[config.mk]
export PLATFORM = ihp-sg13g2
export DESIGN_NAME = stream_nasti_mover_sched
export DESIGN_NICKNAME = d
export VERILOG_FILES = /design/src/rtl/stream_nasti_mover_sched.sv
export SDC_FILE = /design/constraint.sdc
export NUM_CORES = 1
export LEC_CHECK = 0
export BUFFER_PORTS_ARGS = -buffer_cell sg13g2_buf_1
export CAP_MARGIN = 10
export CORE_ASPECT_RATIO = 1.5
export CORE_MARGIN = 24
export CORE_UTILIZATION = 35
export CTS_CLUSTER_DIAMETER = 150
export DETAILED_ROUTE_END_ITERATION = 10
export PLACE_DENSITY_LB_ADDON = 0.1
export SYNTH_ARGS = -nofsm -noshare
export SYNTH_HDL_FRONTEND = slang
export SYNTH_SLANG_ARGS = --single-unit
[constraint.sdc]
create_clock -name aclk -period 4.8 [get_ports aclk]
set_clock_uncertainty 0.1 [all_clocks]
set_input_delay 0.48 -clock aclk [delete_from_list [all_inputs] [get_ports aclk]]
set_output_delay 0.48 -clock aclk [all_outputs]
set_load 0.02 [all_outputs]
[src/rtl/stream_nasti_mover_sched.sv]
// stream_nasti_mover_sched: round-robin scheduler issuing DMA write commands to the stream-to-NASTI mover.
module stream_nasti_mover_sched #(
  parameter int NUM_REQ        = 4,
  parameter int ADDR_WIDTH     = 64,
  parameter int DATA_WIDTH     = 64,
  parameter int TIMEOUT_CYCLES = 4096
) (
  input  logic                          aclk,
  input  logic                          areset,
  input  logic [NUM_REQ-1:0]            req_valid,
  input  logic [NUM_REQ*ADDR_WIDTH-1:0] req_addr,
  input  logic [NUM_REQ*ADDR_WIDTH-1:0] req_len,
  output logic [NUM_REQ-1:0]            req_ready,
  input  logic [NUM_REQ-1:0]            req_en,
  output logic [NUM_REQ-1:0]            done,
  output logic                          m_valid,
  output logic [ADDR_WIDTH-1:0]         m_addr,
  output logic [ADDR_WIDTH-1:0]         m_len,
  input  logic                          m_ready,
  output logic [$clog2(NUM_REQ)-1:0]    src_sel,
  output logic                          busy,
  output logic [31:0]                   xfer_cnt,
  output logic                          timeout_err,
  input  logic                          err_clr
);
  localparam int SW    = $clog2(NUM_REQ);
  localparam int SHIFT = $clog2(DATA_WIDTH / 8);
  localparam int TW    = TIMEOUT_CYCLES > 0 ? $clog2(TIMEOUT_CYCLES + 1) : 1;
  localparam logic [ADDR_WIDTH-1:0] MASK = {ADDR_WIDTH{1'b1}} << SHIFT;
  typedef enum logic [1:0] {IDLE, ISSUE, DONE} state_t;
  state_t state, nxt;
  logic [SW-1:0] last, win;
  logic [NUM_REQ-1:0] cand;
  logic [ADDR_WIDTH-1:0] w_addr, w_len;
  logic [TW-1:0] tcnt;
  logic hit, accept, tmo;
  assign cand   = req_valid & req_en;
  assign w_addr = req_addr[win*ADDR_WIDTH +: ADDR_WIDTH] & MASK;
  assign w_len  = req_len[win*ADDR_WIDTH +: ADDR_WIDTH] & MASK;
  assign accept = state == IDLE && hit;
  assign tmo    = TIMEOUT_CYCLES != 0 && state == ISSUE && tcnt == TW'(TIMEOUT_CYCLES - 1);
  // Scanning downward lets the nearest requester after last overwrite the farther ones.
  always_comb begin
    logic [SW-1:0] j;
    j   = '0;
    win = last;
    hit = 1'b0;
    for (int i = NUM_REQ; i >= 1; i--) begin
      j = SW'((int'(last) + i) % NUM_REQ);
      if (cand[j]) begin
        win = j;
        hit = 1'b1;
      end
    end
  end
  always_ff @(posedge aclk or posedge areset)
    if (areset) state <= IDLE;
    else state <= nxt;
  always_comb
    nxt = state == IDLE  ? (hit ? (w_len == '0 ? DONE : ISSUE) : IDLE) :
          state == ISSUE ? (m_ready ? DONE : ISSUE) : IDLE;
  always_comb begin
    m_valid   = state == ISSUE;
    busy      = state != IDLE;
    done      = state == DONE ? NUM_REQ'(1) << src_sel : '0;
    req_ready = accept ? NUM_REQ'(1) << win : '0;
  end
  always_ff @(posedge aclk or posedge areset)
    if (areset) begin
      m_addr      <= '0;
      m_len       <= '0;
      src_sel     <= '0;
      xfer_cnt    <= '0;
      timeout_err <= 1'b0;
      tcnt        <= '0;
      last        <= SW'(NUM_REQ - 1);
    end else begin
      if (accept) begin
        m_addr  <= w_addr;
        m_len   <= w_len;
        src_sel <= win;
      end
      if (state == DONE) begin
        xfer_cnt <= xfer_cnt + 1;
        last     <= src_sel;
      end
      tcnt        <= state != ISSUE ? '0 : tcnt == TW'(TIMEOUT_CYCLES) ? tcnt : tcnt + 1'b1;
      timeout_err <= tmo | (timeout_err & ~err_clr);
    end
endmodule
==> out/results.ini, run 1 <==
[run_status]
status = finished with violations
violations = fanout limit

[clocking]
cts_setup_buffers = 0
cts_buffers = 49
cts-root-buf = buf_16
cts_resized = 0
htree_levels = 5
cts_num_sinks = 174
cts_max_path_buffers = 3
clk_latency_ns = 0.29
postCtsHoldBufs = 0
tritoncts = done
clk_transition_reported_paths_ns = 0.02

[setup_path]
critPathLaunchType = primary input
slowest_stage = buf_1
required_ns = 4.87
cpPeakStageDelay_ns = 0.39
crit_arrival_ns = 3.18
path_max_fanout = 8
crit_path_frequent_cell = buf_1
path_cells = buf_1, a22oi_1, o21ai_1, nand2_1, buf_1, buf_1, buf_1, buf_1, mux4_1, mux2_1
critPathKind = primary input to flip-flop
endpoint_kind = flip-flop
timing.critical_path.max_delay_family = buffers and inverters
path_buf_inv = 5

[logic_synthesis]
yosysTopAreaCell = dfrbpq_1
synth_top_area_share_pct = 43.02
syn_area_per_cell_um2 = 21.68
synth-seq-cells = 174
yosys_warnings = 1
synth_area_leaders = dfrbpq_1, mux4_1, mux2_1
seq_area_frac_synth_pct = 43.02
syn_area_um2 = 19810
synthCells = 914
synth.distinct_cells = 37

[sta]
fmax_ghz = 0.3222
fin_tns_setup_ns = 0
tightestPinTransition_ns = 0.8371
setup_viol = 0
hold_violations = 0
fin_crit_ns = 3.103
hold_ws_ns = 0.1772
drv_fanout = 1
period_share_pct = 64.66
rsz0062_at_grt = false
slew_headroom_pct = 66.61
finalMaxSlewViolations = 0

[pwr]
ir_drop_uv = 6521
clkPwrFrac_pct = 24.9
pwr_density_cell_nw_per_um2 = 302.6
pwr-share-seq_pct = 36.2
leakagePower_nw = 1969
combPwrFrac_pct = 38.9
p_int_w = 0.005847
p_sw_w = 0.002342
p_total_w = 0.008191
p_sw_share_pct = 28.60

[detailed_routing]
vias = 10250
first_pass_iters = 4
drc = 0
drtIter0Drc = 510
viasPerCell = 6.106
postRouteAntennaNets = 0
wire_per_inst_um = 41.10
drt-total-wl_mm = 68.97

[floorplanning]
dieArea_um2 = 82220
die_width_um = 242.3
core_area_um2 = 55710
rows = 76
start_util_pct = 35.57
ios = 697
die_h_um = 339.4
taps = 0

[global_routing]
grtUsageTotal_pct = 10.76
grt_antenna_before_repair = 0
grt_max_degree = 17
grt_pass1_wl_mm = 95.44
grt_overflow = 0
grt_pass1_vias = 11200

[placed_design]
place_congestion = 0.6729
dp_hpwl_mm = 60.72
port_buffers = 666
placed_cell_area_um2 = 24770

[final_layout]
final_area_um2 = 27070
diodes = 0
drive_above_1_share_pct = 3.635
area_growth_pct = 36.64
nNetsFinal = 2190

[flow_run]
drv_cap = 0

[worst_hold_path]
hp-class = flip-flop to flip-flop

## worst min-delay path, stage by stage, from the launching register on
cell      delay (ns)
dfrbpq_1        0.17
nand2_1         0.03
o21ai_1         0.04
## power groups by stage
stage | combinational, W | sequential, W | clock (W)
5_1_grt | 0.00341 | 0.00302 | 0.00213
3_5_place_dp | 0.00321 | 0.00298 | 0
4_1_cts | 0.00322 | 0.00297 | 0.00206
2_1_floorplan | 0.00197 | 0.00325 | 0
3_3_place_gp | 0.00321 | 0.00297 | 0
6_report | 0.00319 | 0.00296 | 0.00204
## logic make-up (layout without fill, tap and decap cells)
group	Yosys count	after routing	share of synthesized area [%]
buf+inv	106	865	4.378
other cells	1	6	0.03663
flops	174	174	43.02
simple gates	236	236	11.15
compound gates	111	111	5.948
xor+xnor	44	44	3.224
mux	242	242	32.24
## layout by cell type, fill, tap and decap left out, types with 3 or more instances in the layout
master,count
buf_1,775
dfrbpq_1,174
mux2_1,142
mux4_1,100
nand2_1,55
buf_16,49
inv_1,37
nor2_1,35
xnor2_1,31
o21ai_1,31
nor4_1,28
a22oi_1,27
a21oi_1,25
nand3_1,22
nor3_1,18
a21o_1,16
xor2_1,13
and2_1,13
and3_1,12
a221oi_1,12
nand4_1,11
nand2b_1,10
and4_1,7
or4_1,6
or2_1,6
tielo,6
buf_2,3
## per-layer routing
layer	global-route usage [%]	vias up	wire, µm
Metal5	0	-	0
Metal2	24.37	4884	33280
Metal4	0.02600	0	893
Metal1	-	5232	-
Metal3	19.04	130	34800
## registers in the layout, summed over array words and instances, names as in the netlist
| register | flops |
|---|---|
| m_addr | 61 |
| m_len | 61 |
| xfer_cnt | 32 |
| tcnt | 13 |
| last | 2 |
| src_sel | 2 |
| state | 2 |
| timeout_err | 1 |
## path summary, 6_finish.rpt
kind	startpoint	to	slack, ns	cells past startpoint
min in group asynchronous	areset	xfer_cnt[20]$_DFFE_PP0P_	0.44	2
max	req_en[1]	m_addr[46]$_DFFE_PP0P_	1.70	10
min	m_len[25]$_DFFE_PP0P_	m_len[25]$_DFFE_PP0P_	0.18	2
min reg2reg	m_len[25]$_DFFE_PP0P_	m_len[25]$_DFFE_PP0P_	0.18	2
max reg2reg	last[1]$_DFFE_PP1P_	m_addr[46]$_DFFE_PP0P_	1.80	9
max in group asynchronous	areset	m_len[19]$_DFFE_PP0P_	3.09	6
## stage by stage
stage	setup slack [ns]	instances	utilization (%)
2_1_floorplan	1.055	919	-
3_3_place_gp	1.383	1615	44.47
3_5_place_dp	1.346	1615	44.47
4_1_cts	1.690	1678	48.60
5_1_grt	1.526	1678	48.60
6_report	1.697	1678	48.60
## synth_stat cells
library cell  count
nand3b_1          2
nand3_1          22
a21o_1           16
xnor2_1          31
a22oi_1          27
nor2b_1           2
nand2b_2          1
a221oi_1         12
and2_2            2
a21oi_1          25
mux2_1          142
nand2b_1         10
or3_1             1
and2_1           13
nor2b_2           1
tielo             1
nor4_1           28
nor2_1           35
o21ai_1          31
or2_1             6
buf_4             3
nand4_1          11
buf_8             3
nor3_2            1
and4_1            7
dfrbpq_1        174
inv_1            23
nor3_1           18
buf_1            39
and3_1           12
xor2_1           13
and4_2            2
or4_1             6
nand2_1          55
or2_2             1
buf_2            38
mux4_1          100
## layout make-up
type / instances / area (µm²)
fill: 3218 / 28640
multi-input combinational: 633 / 10410
sequential: 174 / 8524
timing repair buffer: 779 / 5666
clock buffer: 49 / 2223
inverter: 23 / 125.2
clock inverter: 14 / 76.20
tie: 6 / 43.55
No activity file was read; power rests on OpenSTA's default activity.
==> run 2, diff against run 1 <==
==> constraint.sdc (replaced) <==
create_clock -name aclk -period 2.6 [get_ports aclk]
set_clock_uncertainty 0.1 [all_clocks]
set_input_delay 0.26 -clock aclk [delete_from_list [all_inputs] [get_ports aclk]]
set_output_delay 0.26 -clock aclk [all_outputs]
set_load 0.02 [all_outputs]
==> run 2 against run 1 <==
Effect of this change:
- critical endpoint is now state[0]$_DFF_PP0_
- combinational power grew 89%
- the flow still finishes with violations (fanout limit)
- sequential share of layout area shrank 0.37 points
- wire length increased by 2.0%
==> out/results.ini, run 2 (synthesis results as in run 1) <==
[worst_hold_path]
min_path_cells = 3  ; +1
hp-class = primary input to flip-flop
hp-start = m_ready
whs_endpoint = state[1]$_DFF_PP0_

[placed_design]
place_congestion = 0.6638  ; -1.4%
placed_cell_area_um2 = 25100  ; +1.3%
port_buffers = 666  ; unchanged
dp_hpwl_mm = 62.00  ; +2.1%
place_ws_ns = 0.1582  ; -1.187 ns

[final_layout]
final_core_util_pct = 49.18  ; +0.58 points
area_growth_pct = 38.27
layout_commonest_cell = buf_1
final_cell_mix = buf_1, dfrbpq_1, mux2_1
diodes = 0  ; unchanged
nNetsFinal = 2219  ; +1.3%
largestRegisters = m_addr: 61 flops, m_len: 61 flops, xfer_cnt: 32 flops
final_area_um2 = 27400  ; +1.2%
drive_above_1_share_pct = 4.687  ; +1.1 points
fillers = 3220  ; +0.062%

[pwr]
pwr-share-seq_pct = 35.9  ; -0.3 points
combPwrFrac_pct = 39.4  ; +0.5 points
p_sw_share_pct = 28.73  ; +0.13 points
p_sw_w = 0.004388  ; +87%
p_int_w = 0.01088  ; +86%
pwr_density_cell_nw_per_um2 = 557.5  ; +84%
clkPwrFrac_pct = 24.7  ; -0.2 points
ir_drop_uv = 10480  ; +61%
leakagePower_nw = 1949  ; -1.0%

[setup_path]
crit_path_frequent_cell = buf_1
critPathLaunchType = flip-flop
crit_arrival_ns = 2.42  ; -0.76 ns
path_cells = buf_1, inv_1, o21ai_1, buf_1, and2_1, buf_2, buf_2, nand2b_1, o21ai_1, a22oi_1, nor3_1, nand4_1, buf_1, a21o_1
required_ns = 2.68  ; -2.19 ns
r2r_start = last[1]$_DFFE_PP1P_
r2r_end = state[0]$_DFF_PP0_
regToRegSetupSlack_ns = 0.25  ; -1.55 ns
endpoint_kind = flip-flop
slowest_stage = and2_1
path_max_fanout = 8  ; unchanged
cpPeakStageDelay_ns = 0.29  ; -0.10 ns
rr_worst_depth = 14  ; +5
critPathKind = flip-flop to flip-flop

[sta]
fmax_ghz = 0.4260
hold_ws_ns = 0.05086  ; -0.1264 ns
finalMaxSlewViolations = 0  ; unchanged
fin_tns_setup_ns = 0  ; unchanged
fin_crit_ns = 2.348
rsz0062_at_grt = false
setup_viol = 0  ; unchanged
hold_violations = 0  ; unchanged
slew_headroom_pct = 84.26  ; +18 points
drv_fanout = 1  ; unchanged
worst_slack_ns = 0.2524  ; -1.444 ns
period_share_pct = 90.29
tightestPinTransition_ns = 0.3946  ; -0.4426 ns

[detailed_routing]
wire_per_inst_um = 41.22  ; +0.29%
first_pass_iters = 5  ; +1
drtIter0Drc = 568  ; +11%
drc = 0  ; unchanged
drt-total-wl_mm = 70.36  ; +2.0%
vias = 10410  ; +1.6%
postRouteAntennaNets = 0  ; unchanged
viasPerCell = 6.100  ; about the same

[floorplanning]
taps = 0  ; unchanged
die_width_um = 242.3  ; unchanged
core_area_um2 = 55710  ; unchanged
dieArea_um2 = 82220  ; unchanged
rows = 76  ; unchanged
die_h_um = 339.4  ; unchanged
start_util_pct = 35.57  ; unchanged
ios = 697  ; unchanged

[clocking]
cts_max_path_buffers = 3  ; unchanged
clk_latency_ns = 0.29  ; about the same
cts_buffers = 49  ; unchanged
htree_levels = 5  ; unchanged
cts_resized = 0  ; unchanged
cts-root-buf = buf_16
tritoncts = done
postCtsHoldBufs = 0  ; unchanged
cts_setup_buffers = 0  ; unchanged
cts_num_sinks = 174  ; unchanged
clk_transition_reported_paths_ns = 0.02  ; about the same

[global_routing]
grt_pass1_vias = 11510  ; +2.8%
grt_pass1_wl_mm = 97.42  ; +2.1%
grtUsageTotal_pct = 10.96  ; +0.21 points
grt_max_degree = 17  ; unchanged
grt_overflow = 0  ; unchanged
grt_antenna_before_repair = 0  ; unchanged

[run_status]
status = finished with violations
violations = fanout limit

[flow_run]
drv_cap = 0  ; unchanged

==> run 2: how the worst max path moves through the flow <==
| stage | startpoint | to | cells past startpoint |
|---|---|---|---|
| final | last[1]$_DFFE_PP1P_ | state[0]$_DFF_PP0_ | 14 |
| after global routing | last[1]$_DFFE_PP1P_ | state[0]$_DFF_PP0_ | 14 |
| after CTS | last[1]$_DFFE_PP1P_ | m_addr[51]$_DFFE_PP0P_ | 11 |
| after detailed placement | req_en[3] | m_addr[51]$_DFFE_PP0P_ | 12 |
| after global placement | req_valid[3] | m_addr[51]$_DFFE_PP0P_ | 12 |
| after floorplan | areset | last[0]$_DFFE_PP1P_ | 1 |
==> run 2: critical path, delay by kind of cell, from the launching register on <==
kind                   cells  cell delay, ns
DFF                        1            0.26
AOI/OAI and AO/OA          4            0.33
buffers and inverters      6            0.81
and+or+nand+nor            4            0.72
==> run 2: power by group through the flow <==
stage	clock network, W	registers (W)	logic (W)
finish	0.00377	0.00548	0.00602
global route	0.00394	0.00558	0.00647
CTS	0.00382	0.00549	0.00608
detailed placement	0	0.00550	0.00607
global placement	0	0.00549	0.00607
floorplan	0	0.00598	0.00364
==> run 2: routing by layer <==
| metal | GRT usage [%] | vias up | wire, µm | share of wire [%] |
|---|---|---|---|---|
| Metal1 | - | 5289 | - | - |
| Metal2 | 25.13 | 4951 | 34440 | 49 |
| Metal3 | 19.17 | 165 | 34800 | 49 |
| Metal4 | 0.04160 | 8 | 988 | 1.4 |
| Metal5 | 0 | - | 137 | 0.19 |
==> run 2: layout make-up <==
cell class | instances | area [µm²] | area share [%]
Clock buffer | 49 | 2223 | 8.113
Tie cell | 6 | 43.55 | 0.1590
Timing Repair Buffer | 808 | 5988 | 21.86
Sequential cell | 174 | 8524 | 31.11
Inverter | 23 | 127.0 | 0.4636
Clock inverter | 14 | 76.20 | 0.2782
Multi-Input combinational cell | 633 | 10410 | 38.02
==> run 2: stage by stage <==
step	cells	total power, W
after global placement	1644	0.01156
after global routing	1707	0.01599
after floorplan	919	0.009620
final	1707	0.01527
after CTS	1707	0.01539
after detailed placement	1644	0.01157
==> run 3, diff against run 2 <==
--- a/config.mk
+++ b/config.mk
@@ -11,8 +11,10 @@
 export CORE_MARGIN = 24
 export CORE_UTILIZATION = 35
 export CTS_CLUSTER_DIAMETER = 150
+export CTS_CLUSTER_SIZE = 7
 export DETAILED_ROUTE_END_ITERATION = 10
 export PLACE_DENSITY_LB_ADDON = 0.1
+export REMOVE_ABC_BUFFERS = 1
 export SYNTH_ARGS = -nofsm -noshare
 export SYNTH_HDL_FRONTEND = slang
 export SYNTH_SLANG_ARGS = --single-unit
==> run 3 against run 2 <==
Effect of this change:
- the run still ends with fanout limit unresolved
- flip-flop and latch count unchanged
- critical path depth up 1
- final cell count about the same
- non-clock buffer count fell by 2
- critical endpoint unchanged
- sequential share of layout area about the same
- largest power group unchanged
- worst hold slack better by 0.0024 ns
- combinational power barely moved
- via count down 0.43%
==> out/results.ini, run 3 (synthesis results as in run 1) <==
[run_status]
status = finished with violations
violations = fanout limit

[detailed_routing]
drt-total-wl_mm = 69.50  ; -1.2%
viasPerCell = 6.077  ; -0.37%
wire_per_inst_um = 40.74  ; -1.2%
vias = 10370  ; -0.43%
drc = 0  ; unchanged
first_pass_iters = 4  ; -1
postRouteAntennaNets = 0  ; unchanged
drtIter0Drc = 539  ; -5.1%

[clocking]
tritoncts = done
cts_buffers = 49  ; unchanged
cts-root-buf = buf_16
cts_num_sinks = 174  ; unchanged
cts_max_path_buffers = 3  ; unchanged
clk_transition_reported_paths_ns = 0.02  ; about the same
htree_levels = 5  ; unchanged
clk_latency_ns = 0.29  ; about the same

[worst_hold_path]
hp-class = primary input to flip-flop

[sta]
slew_headroom_pct = 83.46  ; -0.80 points
hold_violations = 0  ; unchanged
tightestPinTransition_ns = 0.4146  ; +0.02006 ns
worst_slack_ns = 0.2456  ; -0.006803 ns
fin_tns_setup_ns = 0  ; unchanged
period_share_pct = 90.55  ; +0.26 points
drv_fanout = 1  ; unchanged
rsz0062_at_grt = false
setup_viol = 0  ; unchanged
fmax_ghz = 0.4247  ; -0.29%
fin_crit_ns = 2.354  ; +0.006803 ns
finalMaxSlewViolations = 0  ; unchanged

[final_layout]
layout_commonest_cell = buf_1
final_cell_mix = buf_1, dfrbpq_1, mux2_1
drive_above_1_share_pct = 4.927  ; +0.24 points
largestRegisters = m_addr: 61 flops, m_len: 61 flops, xfer_cnt: 32 flops
nNetsFinal = 2217  ; -0.090%
area_growth_pct = 38.28  ; about the same

[setup_path]
critPathCapture = state[0]$_DFF_PP0_
path_max_fanout = 8  ; unchanged
rr_worst_depth = 15  ; +1
crit_arrival_ns = 2.43  ; about the same
crit_start = last[1]$_DFFE_PP1P_
r2r_start = last[1]$_DFFE_PP1P_
required_ns = 2.67  ; about the same
critPathKind = flip-flop to flip-flop
regToRegSetupSlack_ns = 0.25  ; about the same
critPathLaunchType = flip-flop
r2r_end = state[0]$_DFF_PP0_
endpoint_kind = flip-flop

[pwr]
ir_drop_uv = 6083  ; -42%
leakagePower_nw = 1950  ; about the same
pwr_density_cell_nw_per_um2 = 557.7  ; about the same

[global_routing]
grt_pass1_wl_mm = 96.22  ; -1.2%
grt_max_degree = 17  ; unchanged
grt_pass1_vias = 11660  ; +1.3%
grt_overflow = 0  ; unchanged
grtUsageTotal_pct = 10.86  ; -0.10 points
grt_antenna_before_repair = 1  ; +1

[floorplanning]
taps = 0  ; unchanged
rows = 76  ; unchanged
ios = 697  ; unchanged
start_util_pct = 35.57  ; unchanged
dieArea_um2 = 82220  ; unchanged
core_area_um2 = 55710  ; unchanged
die_h_um = 339.4  ; unchanged
die_width_um = 242.3  ; unchanged

[placed_design]
place_ws_ns = -0.04115  ; -0.1994 ns
port_buffers = 666  ; unchanged
dp_hpwl_mm = 61.37  ; -1.0%
place_congestion = 0.7067  ; +6.5%

[flow_run]
drv_cap = 0  ; unchanged

run 3: cell count changes in the layout (fill, tap and decap cells not counted), sizes merged:
cell	delta
buf	-2
antennanp	+1
run 3: critical path: stages (launching register included):
cell and delay (ns):
dfrbpq_2 0.22, buf_2 0.12, nand3b_1 0.12, a22oi_1 0.14, buf_1 0.10, nor3_1 0.04, buf_2 0.12, buf_1 0.13
buf_1 0.17, a221oi_1 0.12, a21o_1 0.16, nand4_1 0.14, nor4_2 0.18, buf_2 0.11, nand4_1 0.11, a21o_1 0.15
run 3: where the power goes:
| part | switching, W | internal [W] |
|---|---|---|
| clock | 0.00102 | 0.00274 |
| sequential | 0.000373 | 0.00511 |
| combinational | 0.00301 | 0.00303 |
| total | 0.00440 | 0.0109 |
run 3: worst min path at each step:
| stage | from | to | slack, ns | cells after the start |
|---|---|---|---|---|
| final | m_ready | state[1]$_DFF_PP0_ | 0.05 | 3 |
| after CTS | m_ready | state[1]$_DFF_PP0_ | 0.03 | 3 |
| after global routing | m_ready | state[1]$_DFF_PP0_ | 0.04 | 3 |
| after global placement | xfer_cnt[31]$_DFFE_PP0P_ | xfer_cnt[31]$_DFFE_PP0P_ | 0.17 | 1 |
| after floorplan | tcnt[0]$_DFFE_PP0P_ | tcnt[0]$_DFFE_PP0P_ | 0.18 | 1 |
| after detailed placement | xfer_cnt[31]$_DFFE_PP0P_ | xfer_cnt[31]$_DFFE_PP0P_ | 0.17 | 1 |
run 3: timing repair:
action,4_1_cts,5_1_grt
pin swaps,0,3
setup buffers,0,1
endpoints found under the setup margin,2,2
endpoints found under the hold margin,0,0
hold buffers,0,0
resized for setup,1,3
run 3: layout make-up:
cell class	count	area [µm²]
diodes	1	5.443
clock buffers	49	2223
clock inverters	14	76.20
fillers	3201	28310
inverters	23	125.2
multi-input cells	633	10440
flip-flops and latches	174	8526
tie cells	6	43.55
repair buffers	806	5962
run 3: metrics by stage:
stage | utilization [%] | hold WS, ns | total power, W | instances | area, µm²
floorplan | - | 0.1805 | 0.01104 | 836 | 19110
finish | 49.18 | 0.05327 | 0.01528 | 1706 | 27400
global route | 49.18 | 0.03518 | 0.01599 | 1706 | 27400
detailed placement | 44.98 | 0.1741 | 0.01159 | 1641 | 25060
global placement | 44.98 | 0.1724 | 0.01156 | 1641 | 25060
CTS | 49.13 | 0.02526 | 0.01541 | 1704 | 27370
run 3: per-layer routing:
metal	up-vias	track usage (%)	wire length, µm
Metal1	5278	-	-
Metal2	4915	25.17	34850
Metal3	175	18.48	33080
Metal4	0	0.4004	1569
Metal5	-	0	0
